===== src/rtl/alu_serial_sequencer_if.sv =====
// Host-side bus of the serial ALU sequencer: the operation request
// (start/cmd/operands) and the completion status (busy/done/result/flags).
interface alu_serial_sequencer_if #(
  parameter int WIDTH = 32
);
  logic             start;
  logic [2:0]       cmd;
  logic [WIDTH-1:0] operand_a;
  logic [WIDTH-1:0] operand_b;
  logic             busy;
  logic             done;
  logic [WIDTH-1:0] result;
  logic             carryout;
  logic             overflow;
  logic             zero;

  // Requester side: issues operations and watches for completion.
  modport master (
    output start, cmd, operand_a, operand_b,
    input  busy, done, result, carryout, overflow, zero
  );

  // Sequencer side: accepts operations and reports results.
  modport slave (
    input  start, cmd, operand_a, operand_b,
    output busy, done, result, carryout, overflow, zero
  );
endinterface


===== src/rtl/alu_serial_sequencer.sv =====
// Serial ALU sequencer: computes a WIDTH-bit ALU operation by feeding an
// external 1-bit ALU slice one bit per clock, LSB first. Owns the operand
// shift registers, the carry chain register, the bit counter, the SLT
// fix-up and the result flags. A request takes WIDTH RUN cycles followed
// by a single DONE cycle; a new request may be accepted in DONE.
module alu_serial_sequencer #(
  parameter int WIDTH = 32
) (
  input  logic                 clk,
  input  logic                 reset_n,
  alu_serial_sequencer_if.slave bus,
  output logic                 slice_a,
  output logic                 slice_b,
  output logic                 slice_cin,
  output logic [2:0]           slice_cmd,
  input  logic                 slice_result,
  input  logic                 slice_cout
);

  // Operation encoding shared with the external bit slice.
  localparam logic [2:0] CMD_ADD  = 3'd0;
  localparam logic [2:0] CMD_SUB  = 3'd1;
  localparam logic [2:0] CMD_XOR  = 3'd2;
  localparam logic [2:0] CMD_SLT  = 3'd3;
  localparam logic [2:0] CMD_AND  = 3'd4;
  localparam logic [2:0] CMD_NAND = 3'd5;
  localparam logic [2:0] CMD_NOR  = 3'd6;
  localparam logic [2:0] CMD_OR   = 3'd7;

  // Counter wide enough to index bits 0..WIDTH-1.
  localparam int CNT_W = (WIDTH > 2) ? $clog2(WIDTH) : 1;
  localparam logic [CNT_W-1:0] LAST_BIT = CNT_W'(WIDTH - 1);

  typedef enum logic [1:0] {
    IDLE = 2'd0,
    RUN  = 2'd1,
    DONE = 2'd2
  } stateT;

  stateT            state;
  stateT            stateNext;

  logic [WIDTH-1:0] aSr;
  logic [WIDTH-1:0] bSr;
  logic [WIDTH-1:0] resSr;
  logic             carryReg;
  logic [CNT_W-1:0] bitCnt;
  logic [2:0]       cmdReg;

  logic [WIDTH-1:0] resultReg;
  logic             carryoutReg;
  logic             overflowReg;

  logic             accept;
  logic             lastBit;
  logic             newInvertsB;
  logic             latchedArith;
  logic             latchedSlt;
  logic             finalOvf;
  logic             sltBit;
  logic [WIDTH-1:0] finalSr;

  // A request is only looked at when no operation is in flight.
  assign accept  = bus.start && ((state == IDLE) || (state == DONE));
  assign lastBit = (state == RUN) && (bitCnt == LAST_BIT);

  // Subtract-style operations start the carry chain at 1 (A + ~B + 1);
  // the slice itself performs the B inversion.
  assign newInvertsB  = (bus.cmd == CMD_SUB) || (bus.cmd == CMD_SLT);
  assign latchedArith = (cmdReg == CMD_ADD) || (cmdReg == CMD_SUB);
  assign latchedSlt   = (cmdReg == CMD_SLT);

  // Values seen on the MSB cycle: signed overflow is the carry into the
  // sign bit differing from the carry out of it. SLT is "A-B is negative",
  // corrected for overflow.
  assign finalOvf = slice_cin ^ slice_cout;
  assign sltBit   = slice_result ^ finalOvf;
  assign finalSr  = {slice_result, resSr[WIDTH-1:1]};

  // Slice drive: always the low bits of the shift registers, so the
  // outputs stay defined (never X) in IDLE/DONE.
  assign slice_a   = aSr[0];
  assign slice_b   = bSr[0];
  assign slice_cin = carryReg;
  assign slice_cmd = cmdReg;

  // Host-side status.
  assign bus.busy     = (state == RUN);
  assign bus.done     = (state == DONE);
  assign bus.result   = resultReg;
  assign bus.carryout = carryoutReg;
  assign bus.overflow = overflowReg;
  assign bus.zero     = (resultReg == '0);

  // State register.
  always_ff @(posedge clk or negedge reset_n) begin
    if (!reset_n) begin
      state <= IDLE;
    end else begin
      state <= stateNext;
    end
  end

  // Next-state logic: RUN lasts exactly WIDTH cycles, DONE exactly one.
  always_comb begin
    stateNext = state;
    case (state)
      IDLE: begin
        if (bus.start) begin
          stateNext = RUN;
        end
      end
      RUN: begin
        if (lastBit) begin
          stateNext = DONE;
        end
      end
      DONE: begin
        if (bus.start) begin
          stateNext = RUN;
        end else begin
          stateNext = IDLE;
        end
      end
      default: begin
        stateNext = IDLE;
      end
    endcase
  end

  // Operand capture and per-bit shifting of operands, partial result and carry.
  always_ff @(posedge clk or negedge reset_n) begin
    if (!reset_n) begin
      aSr      <= '0;
      bSr      <= '0;
      resSr    <= '0;
      carryReg <= 1'b0;
      bitCnt   <= '0;
      cmdReg   <= CMD_ADD;
    end else if (accept) begin
      aSr      <= bus.operand_a;
      bSr      <= bus.operand_b;
      resSr    <= '0;
      carryReg <= newInvertsB;
      bitCnt   <= '0;
      cmdReg   <= bus.cmd;
    end else if (state == RUN) begin
      aSr      <= aSr >> 1;
      bSr      <= bSr >> 1;
      resSr    <= finalSr;
      carryReg <= slice_cout;
      bitCnt   <= bitCnt + 1'b1;
    end
  end

  // Published result and flags: written only on the edge entering DONE so
  // the partial result never shows on the outputs.
  always_ff @(posedge clk or negedge reset_n) begin
    if (!reset_n) begin
      resultReg   <= '0;
      carryoutReg <= 1'b0;
      overflowReg <= 1'b0;
    end else if (lastBit) begin
      if (latchedSlt) begin
        resultReg <= {{(WIDTH-1){1'b0}}, sltBit};
      end else begin
        resultReg <= finalSr;
      end
      carryoutReg <= latchedArith ? slice_cout : 1'b0;
      overflowReg <= latchedArith ? finalOvf : 1'b0;
    end
  end

endmodule


===== src/flat_wrapper.sv =====
// flat-port wrapper written by rule: the top's interface ports become plain ports
module alu_serial_sequencer_flat 
#(
  parameter int WIDTH = 32
)
  (clk, reset_n, slice_a, slice_b, slice_cin, slice_cmd, slice_result, slice_cout, bus_start, bus_cmd, bus_operand_a, bus_operand_b, bus_busy, bus_done, bus_result, bus_carryout, bus_overflow, bus_zero);
  alu_serial_sequencer_if #(.WIDTH(WIDTH)) bus_i ();
  input  logic clk;
  input  logic reset_n;
  output logic slice_a;
  output logic slice_b;
  output logic slice_cin;
  output logic [2:0] slice_cmd;
  input  logic slice_result;
  input  logic slice_cout;
  input wire logic [$bits(bus_i.start)-1:0] bus_start;
  input wire logic [$bits(bus_i.cmd)-1:0] bus_cmd;
  input wire logic [$bits(bus_i.operand_a)-1:0] bus_operand_a;
  input wire logic [$bits(bus_i.operand_b)-1:0] bus_operand_b;
  output wire logic [$bits(bus_i.busy)-1:0] bus_busy;
  output wire logic [$bits(bus_i.done)-1:0] bus_done;
  output wire logic [$bits(bus_i.result)-1:0] bus_result;
  output wire logic [$bits(bus_i.carryout)-1:0] bus_carryout;
  output wire logic [$bits(bus_i.overflow)-1:0] bus_overflow;
  output wire logic [$bits(bus_i.zero)-1:0] bus_zero;
  assign bus_i.start = bus_start;
  assign bus_i.cmd = bus_cmd;
  assign bus_i.operand_a = bus_operand_a;
  assign bus_i.operand_b = bus_operand_b;
  assign bus_busy = bus_i.busy;
  assign bus_done = bus_i.done;
  assign bus_result = bus_i.result;
  assign bus_carryout = bus_i.carryout;
  assign bus_overflow = bus_i.overflow;
  assign bus_zero = bus_i.zero;
  alu_serial_sequencer #(.WIDTH(WIDTH)) u_core (.clk(clk), .reset_n(reset_n), .bus(bus_i), .slice_a(slice_a), .slice_b(slice_b), .slice_cin(slice_cin), .slice_cmd(slice_cmd), .slice_result(slice_result), .slice_cout(slice_cout));
endmodule

===== config.mk =====
export PLATFORM = asap7
export DESIGN_NAME = alu_serial_sequencer_flat
export DESIGN_NICKNAME = d
export VERILOG_FILES = /design/src/rtl/alu_serial_sequencer_if.sv /design/src/rtl/alu_serial_sequencer.sv /design/src/flat_wrapper.sv
export SDC_FILE = /design/constraint.sdc
export NUM_CORES = 1
export LEC_CHECK = 0
export BUFFER_PORTS_ARGS = -buffer_cell BUFx2_ASAP7_75t_R
export CORE_MARGIN = 1.2
export CORE_UTILIZATION = 39
export CORNER = BC
export DETAILED_ROUTE_END_ITERATION = 8
export PLACE_DENSITY_LB_ADDON = 0.2
export SYNTH_ARGS = -nofsm -noshare
export SYNTH_HDL_FRONTEND = slang
export SYNTH_SLANG_ARGS = --single-unit

===== constraint.sdc =====
# times in ps, capacitances in fF
create_clock -name clk -period 180 [get_ports clk]
set_input_delay 54 -clock clk [delete_from_list [all_inputs] [get_ports clk]]
set_output_delay 54 -clock clk [all_outputs]
set_load 1 [all_outputs]

* After elaboration in Yosys (flattened, before gate mapping) *
Index checks and enable logic that the tools add are counted.

storage, ports and cells
  bits of input ports = 72
  word-level logic and storage cells = 49
  output and inout bits = 43
  register bits after elaboration = 141

cells by class
  multiplexer cells = 17
  bitwise gates (word level) = 2
  add/subtract/negate cells = 1
  reductions and logical operators = 10
  eq/ne operators = 9

operators by type and width
  kind                 count
  $mux 32              7
  $logic_not 32->1     1
  $mux 5               2
  $eq 3x1->1 const B   2
  $eq 3x2->1 const B   2
  $pmux 2 s3           1
  $add 5x1->5 const B  1
  $eq 5x5->1 const B   1
  $mux 1               5
  $mux 2               2
  $logic_not 3->1      1
  $logic_or 1x1->1     3
  $eq 2x1->1 const B   1
  $eq 2x2->1 const B   1
  $logic_and 1x1->1    2
  $logic_not 2->1      1
  $ne 2x1->1 const B   1
  $ne 2x2->1 const B   1
  $reduce_and 2->1     1
  $reduce_bool 2->1    1
  $xor 1x1->1          2

* Depth between registers and ports, before layout *
Gate-level depths: netlist of the first run.

  depth after elaboration = 4
  mapped depth = 7
  depth with buffers taken out = 5

* Worst setup path after synthesis of the first run *
Ideal clock, no wire load.

  kind = register to register
  start point = register u_core.bitCnt[0]
  end point = register u_core.resultReg[10], in the netlist u_core.bus.result[10]
  stages on the path, launching flop included = 7
  library setup time = 15.7 ps
  slack = -12.2 ps
  data required time = 164.3 ps
  path buffers = 1
  arrival time = 176.5 ps
  period minus slack after synthesis = 192.2 ps
  cells stage by stage = DFFASRHQNx1 > OR5x1 > OR3x2 > INVx4 > NAND2x2 > BUFx6f > OAI22x1

on the way
  longest elaborated chain between the ends = 2

ends and longest elaborated chain
  what                    line                         text
  from (decl)             alu_serial_sequencer.sv:47   logic [CNT_W-1:0] bitCnt;
  from (signal assigned)  alu_serial_sequencer.sv:152  bitCnt <= bitCnt + 1'b1;
  $eq 5x5->1              alu_serial_sequencer.sv:65   assign lastBit = (state == RUN) && (bitCnt == LAST_BIT);
  $logic_and 1x1->1       alu_serial_sequencer.sv:65
  to (signal assigned)    alu_serial_sequencer.sv:165  resultReg <= {{(WIDTH-1){1'b0}}, sltBit};
  to (signal assigned)    alu_serial_sequencer.sv:167  resultReg <= finalSr;
  to (decl)               alu_serial_sequencer.sv:50   logic [WIDTH-1:0] resultReg;

Every way passes these cells.
A chain may end at the register's enable or synchronous reset.

* Worst setup path after layout of the first run *
  start point = register u_core.resultReg[14], in the netlist u_core.bus.result[14]
  end point = output bus_zero

on the way
  longest elaborated chain between the ends = 1

ends and longest elaborated chain
  what              line                        text
  $logic_not 32->1  alu_serial_sequencer.sv:93  assign bus.zero = (resultReg == '0);
  to (decl)         flat_wrapper.sv:25          output wire logic [$bits(bus_i.zero)-1:0] bus_zero;

Every way passes these cells.

==> run summary, run 1 <==
status: complete, but fails checks
failing checks: setup timing
max_cap viols: 0
clk slew on worst S/H paths: 14 ps
final setup fails: 49
asr flop ratio synth: 1.00
DR vias/cell: 6.66
synth cell count leaders: DFFASRHQNx1, AO21x1, AND3x1
first-pass GRT wire length: 3280 µm
internal power: 4.26 mW
Slew Viols, Final: 0
Mapped Avg Cell Area: 0.174 µm²
Detailed Route WL: 2050 µm
worst r2r src: u_core.bitCnt[0]$_DFFE_PN0P_
Comb power frac: 0.486
I/O pin count: 115
core box area: 239 µm²
number of CTS-inserted buffers: 17
count leader, synth: DFFASRHQNx1
Worst-Margin Slew: 78.7 ps
Synth cell types: 30
Worst R2R End: u_core.bus.result[18]$_DFFE_PN0P_
Post-Syn Instances: 546
Final period util: 1.39
FMAX: 3980 MHz
Detailed Place HPWL: 1430 µm
vias: 6,935
Final Wtd Congestion: 0.556
critical path type: flip-flop to primary output
Syn. warnings: 1
Port Buffers: 114
headroom to the max-slew limit: 0.754
row count: 57
initial DRC count: 167
TritonCTS clock tree: done
fin nets: 986
Layout area overhead: 37.1%
slowest cell delay on critical path: 43 ps
number of remaining DRC errors: 0
layout filler cell count: 1,164
worst hold slack: 2.78 ps
Primary FF master, synth: DFFASRHQNx1
switching share of power: 0.365
root buffer cell: BUFx4
Crit path max-delay family: simple AND/OR/NAND/NOR gates
VDD IR max: 13.9 mV
critical path, cell by cell: AND4x1, AND5x1, AND4x1, BUFx3
post-DR wirelength/cell: 1.97 µm
final setup margin: -70.9 ps
DIE WIDTH: 18.0 µm
final hold vios: 0
Clock Sinks: 140
CTS H-Tree Depth: 4
vias in the first global route: 6,705
RSZ-0062 raised after global routing: yes
initial core utilization: 0.398
Worst Skew: 8.26 ps
HP Class: input pin to flip-flop
Hold Crit Depth: 2
final worst path period need: 251 ps
Bufs on Longest Clock Path: 2
Seq pwr share: 0.348
reg-to-reg setup timing slack: -2 ps
hold_sp: bus_operand_b[26]
Synth Register Bits: 140
Pwr per Cell Area: 51,400 mW/mm²
Final Power: 6.70 mW
clock latency at the later pin of the worst-skew pair: 66 ps
Post-Place Worst Slack: -5.29 ps
Worst Hold End: u_core.bSr[26]$_DFFE_PN0P_
post-route ant nets: 0
Top cell by count, worst path: AND4x1
die height: 18.0 µm
Crit path buffers/inverters: 1
CP max-delay cell: DFFASRHQNx1
Worst EP arrival: 197 ps
Synth area leaders: DFFASRHQNx1, AOI211x1, OAI22x1
full die area: 325 µm²
Leak: 68.5 nW
Worst setup SP type: flip-flop
Critical Path Fanout Max: 2
share of layout cells above drive strength 1: 0.367
worst reg2reg path depth: 6
fin util: 0.545
critical path required time: 126 ps
Antenna diodes: 0
Mapped Area: 95.2 µm²
Clk network pwr share: 0.166
sequential-to-total area share from yosys stat: 0.557
largest area contributor in the netlist: DFFASRHQNx1
Yosys top cell area share: 0.557
gr usage total: 0.0771
DRT Pass-1 Iters: 4
crit path capture type: primary output
P_sw: 2.45 mW
Remaining Overflow, GRT: 0
largest net degree at the start of global routing: 47
==> layout make-up <==
cell class	count	area [µm²]	area share
Multi-Input combinational cell	304	36.2	0.277
Tap cell	114	3.32	0.0255
Tie cell	140	6.12	0.0469
Sequential cell	140	53.1	0.407
Clock inverter	15	1.57	0.0121
Timing Repair Buffer	258	24.0	0.184
Inverter	53	2.90	0.0222
Clock buffer	17	3.37	0.0258
==> cell families after synthesis <==
group	synth area share
XOR/XNOR	0.00337
AO/OA/AOI/OAI	0.276
buffers and inverters	0.0648
flip-flops	0.557
other	0.000459
AND/OR/NAND/NOR	0.0983
==> layer usage <==
layer	up-vias	routed length (µm)	global-route usage
M1	2575	-	-
M2	3856	758	0.175
M3	440	1020	0.153
M4	64	196	0.0279
M5	0	72	0.0252
M6	0	0	0
M7	-	0	0
==> power by group through the flow <==
stage          clock network [mW]  logic, mW  registers [mW]
2_1_floorplan                   0       2.19            2.35
3_3_place_gp                    0       2.81            2.35
3_5_place_dp                    0       2.84            2.36
4_1_cts                      1.12       3.14            2.33
5_1_grt                      1.17       3.42            2.36
6_report                     1.12       3.26            2.33
==> sequential cells by signal (all words and copies together), names as in the netlist <==
register	count
u_core.bus.carryout	1
u_core.aSr	32
u_core.slice_cin	1
u_core.state	2
u_core.bSr	32
u_core.slice_cmd	3
u_core.bus.overflow	1
u_core.resSr	31
u_core.bitCnt	5
u_core.bus.result	32
==> through the flow <==
step | setup TNS (ps) | cell area (µm²) | cells
global placement | -5.06 | 117 | 942
detailed placement | -7.16 | 117 | 942
finish | -744 | 131 | 1041
global route | -1050 | 131 | 1041
floorplan | -301 | 101 | 685
CTS | -664 | 128 | 1021
==> worst reg2reg max path, stage by stage (launching register included) <==
cell,delay [ps]
DFFASRHQNx1,43
OR5x1,37
OR3x2,30
INVx4,10
NAND2x2,14
BUFx6f,22
OAI22x1,13
==> worst max path at each step <==
stage / start / endpoint / slack [ps] / cells past startpoint
6_report: u_core.bus.result[14]$_DFFE_PN0P_ / bus_zero / -71 / 4
5_1_grt: u_core.bus.result[14]$_DFFE_PN0P_ / bus_zero / -78 / 4
4_1_cts: u_core.bus.result[4]$_DFFE_PN0P_ / bus_zero / -68 / 4
3_5_place_dp: u_core.bus.result[5]$_DFFE_PN0P_ / bus_zero / -5 / 4
3_3_place_gp: u_core.bus.result[5]$_DFFE_PN0P_ / bus_zero / -5 / 4
2_1_floorplan: u_core.bitCnt[0]$_DFFE_PN0P_ / u_core.bus.result[10]$_DFFE_PN0P_ / -10 / 6
==> timing repair <==
item,CTS,global route
gates resized for setup,93,25
gates cloned,2,1
hold endpoints to repair,6,12
setup buffers,49,18
setup endpoints to repair,92,139
pin swaps,13,6
hold buffers,1,12
==> layout by cell type (no fill, tap or decap), types with 5 or more instances in the layout <==
cell type    instances
AND3x1              67
AND4x1               7
AO21x1              70
AOI211x1            53
AOI21x1              5
BUFx10              17
BUFx12f              6
BUFx2               83
BUFx3              140
BUFx6f              23
DFFASRHQNx1        140
INVx1               16
INVx2               35
INVx3                6
INVx5                7
NOR2x1               9
OAI22x1             62
TIEHIx1            140
Note: power is estimated with default switching activity, not from simulation.
==> run 2, diff against run 1 <==
Settings changed: CORE_UTILIZATION 39 to 35, PLACE_DENSITY set to 0.55, PLACE_DENSITY_LB_ADDON 0.2 to not set.
==> run 2 against run 1 <==
  * The run still ends with setup timing unresolved
  * Worst setup slack improved by 6.5 ps
  * Global-route usage fell by 0.61 points
  * Maximum frequency rose by 2.7%
  * Final area barely moved
  * Critical path depth did not move
  * Sequential power barely moved
  * Critical endpoint unchanged
  * Largest cell class unchanged
  * Highest routed layer unchanged
==> run summary, run 2 (synthesized netlist as in run 1, its figures left out) <==
Pwr per Cell Area: 52,700 mW/mm² (+2.5%)
TritonCTS clock tree: done
initial core utilization: 0.358 (-0.0398)
HP Class: input pin to flip-flop
share of layout cells above drive strength 1: 0.355 (-0.0116)
clk slew on worst S/H paths: 14 ps (about the same)
Crit path buffers/inverters: 1 (unchanged)
Antenna diodes: 0 (unchanged)
stages on the worst setup path: 4 (unchanged)
most frequent cells in the layout: DFFASRHQNx1, TIEHIx1, BUFx3
Bufs on Longest Clock Path: 2 (unchanged)
Port Buffers: 114 (unchanged)
GR Layer Usage M4: 0.0240 (-0.00389)
I/O pin count: 115 (unchanged)
worst hold slack: 3.21 ps (+0.428 ps)
FMAX: 4090 MHz (+2.7%)
Slew Viols, Final: 0 (unchanged)
post-DR wirelength/cell: 2.02 µm (+2.8%)
Worst R2R End: u_core.bSr[22]$_DFFE_PN0P_
vias in the first global route: 6,531 (-2.6%)
Crit path max-delay family: simple AND/OR/NAND/NOR gates
grt M3 use: 0.137 (-0.0160)
most used routing layer in global routing: M2
Post-Place Worst Slack: -5.97 ps (-0.680 ps)
full die area: 357 µm² (+9.9%)
DRT Pass-1 Iters: 3 (-1)
reg-to-reg setup timing slack: -4 ps (-2 ps)
M2 GRT Util: 0.168 (-0.00626)
gr usage total: 0.0710 (-0.00612)
Detailed Place HPWL: 1490 µm (+4.7%)
post-route ant nets: 0 (unchanged)
vias: 6,827 (-1.6%)
Worst setup SP type: flip-flop
core box area: 266 µm² (+11%)
Top cell by count, worst path: AND4x1
largest net degree at the start of global routing: 51 (+8.5%)
worst r2r src: u_core.state[0]$_DFFE_PN0P_
Final Power: 6.88 mW (+2.6%)
first-pass GRT wire length: 3360 µm (+2.7%)
row count: 60 (+5.3%)
Critical Path Fanout Max: 2 (unchanged)
Leak: 68.4 nW (about the same)
Worst Hold End: u_core.aSr[13]$_DFFE_PN0P_
Hold Crit Depth: 2 (unchanged)
hold_sp: bus_operand_a[13]
Layout area overhead: 37.2% (about the same)
die height: 18.9 µm (+4.8%)
RSZ-0062 raised after global routing: yes
final setup fails: 86 (+76%)
CTS H-Tree Depth: 4 (unchanged)
worst reg2reg path depth: 7 (+1)
Worst Skew: 3.83 ps (-4.43 ps)
status: complete, but fails checks
critical path required time: 126 ps (about the same)
fin nets: 975 (-1.1%)
Worst-Margin Slew: 66.7 ps (-11.9 ps)
final hold vios: 0 (unchanged)
Final period util: 1.36 (-0.0364)
Clock Sinks: 140 (unchanged)
root buffer cell: BUFx4
clock latency at the later pin of the worst-skew pair: 62 ps (-4 ps)
DR vias/cell: 6.60 (-0.99%)
max_cap viols: 0 (unchanged)
initial DRC count: 210 (+26%)
Remaining Overflow, GRT: 0 (unchanged)
slowest cell delay on critical path: 43 ps (about the same)
VDD IR max: 16.6 mV (+19%)
Worst EP arrival: 190 ps (-7 ps)
headroom to the max-slew limit: 0.792 (+0.0373)
number of remaining DRC errors: 0 (unchanged)
Detailed Route WL: 2090 µm (+2.2%)
Worst Setup SP: u_core.bus.result[20]$_DFFE_PN0P_
DIE WIDTH: 18.9 µm (+4.8%)
final setup margin: -64.4 ps (+6.55 ps)
critical path, cell by cell: AND4x1, AND5x1, AND4x1, BUFx3
Final Wtd Congestion: 0.528 (-5.1%)
number of CTS-inserted buffers: 17 (unchanged)
critical path type: flip-flop to primary output
crit path capture type: primary output
final worst path period need: 244 ps (-6.55 ps)
failing checks: setup timing
CP max-delay cell: DFFASRHQNx1
## run 2: changes by cell type in the layout (fill, tap and decap cells not counted), moves of 2 or more
cell	delta
BUFx2	-5
BUFx12	+4
BUFx3	-6
INVx1	+2
INVx2	-2
INVx5	-6
## run 2: routing by layer
layer  vias to the layer above  wire (µm)
M5                           0         61
M4                          67        164
M6                           0          0
M7                           -          0
M1                        2552          -
M2                        3874        843
M3                         334       1020
## run 2: where the power goes
part           internal, mW  switching (mW)
registers              1.90           0.435
clock network         0.729           0.484
logic                  1.84            1.49
## run 2: worst max-delay path by stage
| stage | slack (ps) | end |
|---|---|---|
| 6_report | -64 | bus_zero |
| 5_1_grt | -73 | bus_zero |
| 4_1_cts | -68 | bus_zero |
| 3_5_place_dp | -6 | bus_zero |
| 3_3_place_gp | -6 | bus_zero |
| 2_1_floorplan | -10 | u_core.bus.result[10]$_DFFE_PN0P_ |
## run 2: metrics by stage
step                      instances   util  area, µm²  TNS [ps]
after floorplan                 685      -        101      -301
after global placement          950  0.443        118     -5.51
after detailed placement        950  0.443        118     -7.91
after CTS                      1022  0.483        128      -671
after global routing           1035  0.491        131     -1079
final                          1035  0.491        131      -610
## run 2: area by class of cell
type | count | area [µm²]
fillers | 1337 | 135
flip-flops and latches | 140 | 53.1
multi-input cells | 304 | 36.1
repair buffers | 247 | 23.7
tie cells | 140 | 6.12
clock buffers | 23 | 4.55
well taps | 120 | 3.50
inverters | 53 | 2.87
clock inverters | 8 | 0.656
## run 2: timing repair
item                       4_1_cts  5_1_grt
hold buffers                     1        6
setup endpoints to repair       67      164
setup buffers                   41        7
resized for setup               96       17
hold endpoints to repair         7        6
pin swaps                       14       14
cloned                           2        2
==> run 3, diff against run 2 <==
Settings changed: ABC_AREA set to 1.
==> run 3 against run 2 <==
  * The flow still finishes with violations (setup timing)
  * Worst setup slack better by 10 ps
  * Critical path type unchanged
  * Clock skew grew 0.79 ps
  * Clock power decreased by 7%
  * Largest cell class unchanged
==> run summary, run 3 <==
status: complete, but fails checks
failing checks: setup timing
Worst EP arrival: 180 ps (-10 ps)
FMAX: 4270 MHz (+4.3%)
RSZ-0062 raised after global routing: yes
post-route setup TNS: -590 ps (+20.2 ps)
final worst path period need: 234 ps (-10.2 ps)
core box area: 282 µm² (+6.1%)
Comb power frac: 0.482 (-0.003)
number of CTS-inserted buffers: 17 (unchanged)
max_cap viols: 0 (unchanged)
Post-Syn Instances: 612 (+12%)
critical path required time: 126 ps (about the same)
first-pass GRT wire length: 3310 µm (-1.7%)
DIE WIDTH: 19.3 µm (+2.2%)
Final period util: 1.30 (-0.0566)
VDD IR max: 12.6 mV (-24%)
full die area: 373 µm² (+4.5%)
final setup fails: 43 (-50%)
Syn. warnings: 1 (unchanged)
root buffer cell: BUFx4
clk slew on worst S/H paths: 13 ps (about the same)
Multi-input gate area: 41.2 µm² (+14%)
DRT Pass-1 Iters: 4 (+1)
Mapped Avg Cell Area: 0.164 µm² (-6.1%)
Worst-Margin Slew: 68.7 ps (+1.94 ps)
DRT M2 WL: 896 µm (+6.3%)
asr flop ratio synth: 1.00 (unchanged)
Worst Skew: 4.62 ps (+0.791 ps)
share of layout cells above drive strength 1: 0.409 (+0.0533)
Worst setup SP type: flip-flop
slowest cell delay on critical path: 45 ps (+2 ps)
final setup margin: -54.2 ps (+10.2 ps)
Slew Viols, Final: 0 (unchanged)
fin util: 0.475 (-0.0155)
Yosys top cell area share: 0.530 (-0.0277)
row count: 62 (+3.3%)
Leak: 68.4 nW (-0.11%)
synth cell count leaders: DFFASRHQNx1, OAI22x1, NOR2x1
CTS H-Tree Depth: 4 (unchanged)
DR vias/cell: 6.31 (-4.4%)
crit path capture type: primary output
TritonCTS clock tree: done
gr usage total: 0.0694 (-0.00159)
uppermost layer routed: M5
sequential-to-total area share from yosys stat: 0.530 (-0.0277)
critical path type: flip-flop to primary output
Synth cell types: 28 (-6.7%)
post-route ant nets: 0 (unchanged)
Mapped Area: 100 µm² (+5.2%)
Layout area overhead: 33.9%
final hold vios: 0 (unchanged)
Synth Register Bits: 140 (unchanged)
clock latency at the later pin of the worst-skew pair: 63 ps (about the same)
largest net degree at the start of global routing: 38 (-25%)
Seq pwr share: 0.346 (+0.007)
internal power: 4.09 mW (-8.4%)
layout filler cell count: 1,495 (+12%)
Primary FF master, synth: DFFASRHQNx1
Synth area leaders: DFFASRHQNx1, OAI22x1, NOR2x1
number of remaining DRC errors: 0 (unchanged)
largest area contributor in the netlist: DFFASRHQNx1
WL M3: 997 µm (-2.5%)
post-DR wirelength/cell: 1.91 µm (-5.7%)
Bufs on Longest Clock Path: 2 (unchanged)
most frequent cells in the layout: DFFASRHQNx1, TIEHIx1, BUFx3
initial DRC count: 134 (-36%)
count leader, synth: DFFASRHQNx1
die height: 19.3 µm (+2.2%)
Final Power: 6.55 mW (-4.8%)
vias in the first global route: 6,446 (-1.3%)
vias: 6,987 (+2.3%)
headroom to the max-slew limit: 0.785 (-0.00605)
Detailed Route WL: 2110 µm (+0.91%)
Final Wtd Congestion: 0.526 (-0.40%)
Detailed Place HPWL: 1490 µm (-0.27%)
Clk network pwr share: 0.172 (-0.004)
Pwr per Cell Area: 48,800 mW/mm² (-7.3%)
P_sw: 2.45 mW (+1.8%)
HP Class: input pin to flip-flop
critical path, cell by cell: NAND2x1, NOR2x1, NAND2x1, NOR2x1, AND2x2, BUFx3
Clock Sinks: 140 (unchanged)
CP max-delay cell: DFFASRHQNx1
register area: 53.1 µm² (unchanged)
M4 wire len: 163 µm (-0.61%)
fin nets: 1,043 (+7.0%)
I/O pin count: 115 (unchanged)
initial core utilization: 0.355 (-0.00280)
Remaining Overflow, GRT: 0 (unchanged)
Antenna diodes: 0 (unchanged)
switching share of power: 0.375 (+0.0246)
Critical Path Fanout Max: 2 (unchanged)
Port Buffers: 114 (unchanged)
==> run 3: power by group through the flow <==
stage               clock (mW)  combinational, mW  sequential [mW]
floorplan                    0               2.09             2.30
global placement             0               2.70             2.29
detailed placement           0               2.70             2.30
CTS                       1.14               3.03             2.26
global route              1.18               3.31             2.29
finish                    1.13               3.16             2.26
==> run 3: stage by stage <==
step	area [µm²]	hold WS [ps]	cells	setup slack [ps]
after floorplan	106	36.5	751	0.512
after global placement	121	37.2	1013	7.22
after detailed placement	121	37.6	1013	6.04
after CTS	131	1.48	1087	-58.1
after global routing	134	-0.0403	1108	-65.3
final	134	2.19	1108	-54.2
==> run 3: logic make-up after synthesis <==
kind of cell,Yosys count,share of synthesized area
and+or+nand+nor,173,0.159
other,1,0.000437
AOI/OAI and AO/OA,198,0.248
xor gates and xnor gates,1,0.00160
DFF,140,0.530
buffers and inverters,99,0.0614
==> run 3: timing repair <==
item | in CTS | in global routing
gates resized for setup | 77 | 22
cloned | 0 | 3
setup buffers | 44 | 13
endpoints found under the hold margin | 16 | 8
hold buffers | 1 | 8
endpoints found under the setup margin | 43 | 115
pin swaps | 13 | 15
==> run 3: worst paths after layout <==
check,from,endpoint,slack [ps],cells past startpoint
setup / recovery,u_core.bus.result[20]$_DFFE_PN0P_,bus_zero,-54,6
hold / removal,bus_operand_b[20],u_core.bSr[20]$_DFFE_PN0P_,2,3
setup reg to reg,u_core.state[0]$_DFFE_PN0P_,u_core.bus.result[5]$_DFFE_PN0P_,2,6
hold reg to reg,u_core.resSr[2]$_DFFE_PN0P_,u_core.resSr[2]$_DFFE_PN0P_,38,1
max in group asynchronous,reset_n,u_core.aSr[6]$_DFFE_PN0P_,111,3
min in group asynchronous,reset_n,u_core.resSr[3]$_DFFE_PN0P_,7,2
==> run 3: worst max-delay path: cells and delay by family, from the launching register on <==
kind	cells	cell delay [ps]
simple gates	5	61
flops	1	45
buf+inv	1	12
==> run 3: final cells by class <==
| type | count | area share |
|---|---|---|
| Multi-Input combinational cell | 373 | 0.307 |
| Inverter | 61 | 0.0245 |
| Timing Repair Buffer | 238 | 0.163 |
| Tap cell | 124 | 0.0270 |
| Clock buffer | 18 | 0.0257 |
| Clock inverter | 14 | 0.0115 |
| Tie cell | 140 | 0.0457 |
| Sequential cell | 140 | 0.396 |
==> run 3: per-layer routing <==
layer / vias up / global-route usage
M5: 0 / 0.0157
M1: 2633 / -
M4: 63 / 0.0291
M6: 0 / 0
M7: - / 0
M2: 4002 / 0.168
M3: 289 / 0.129
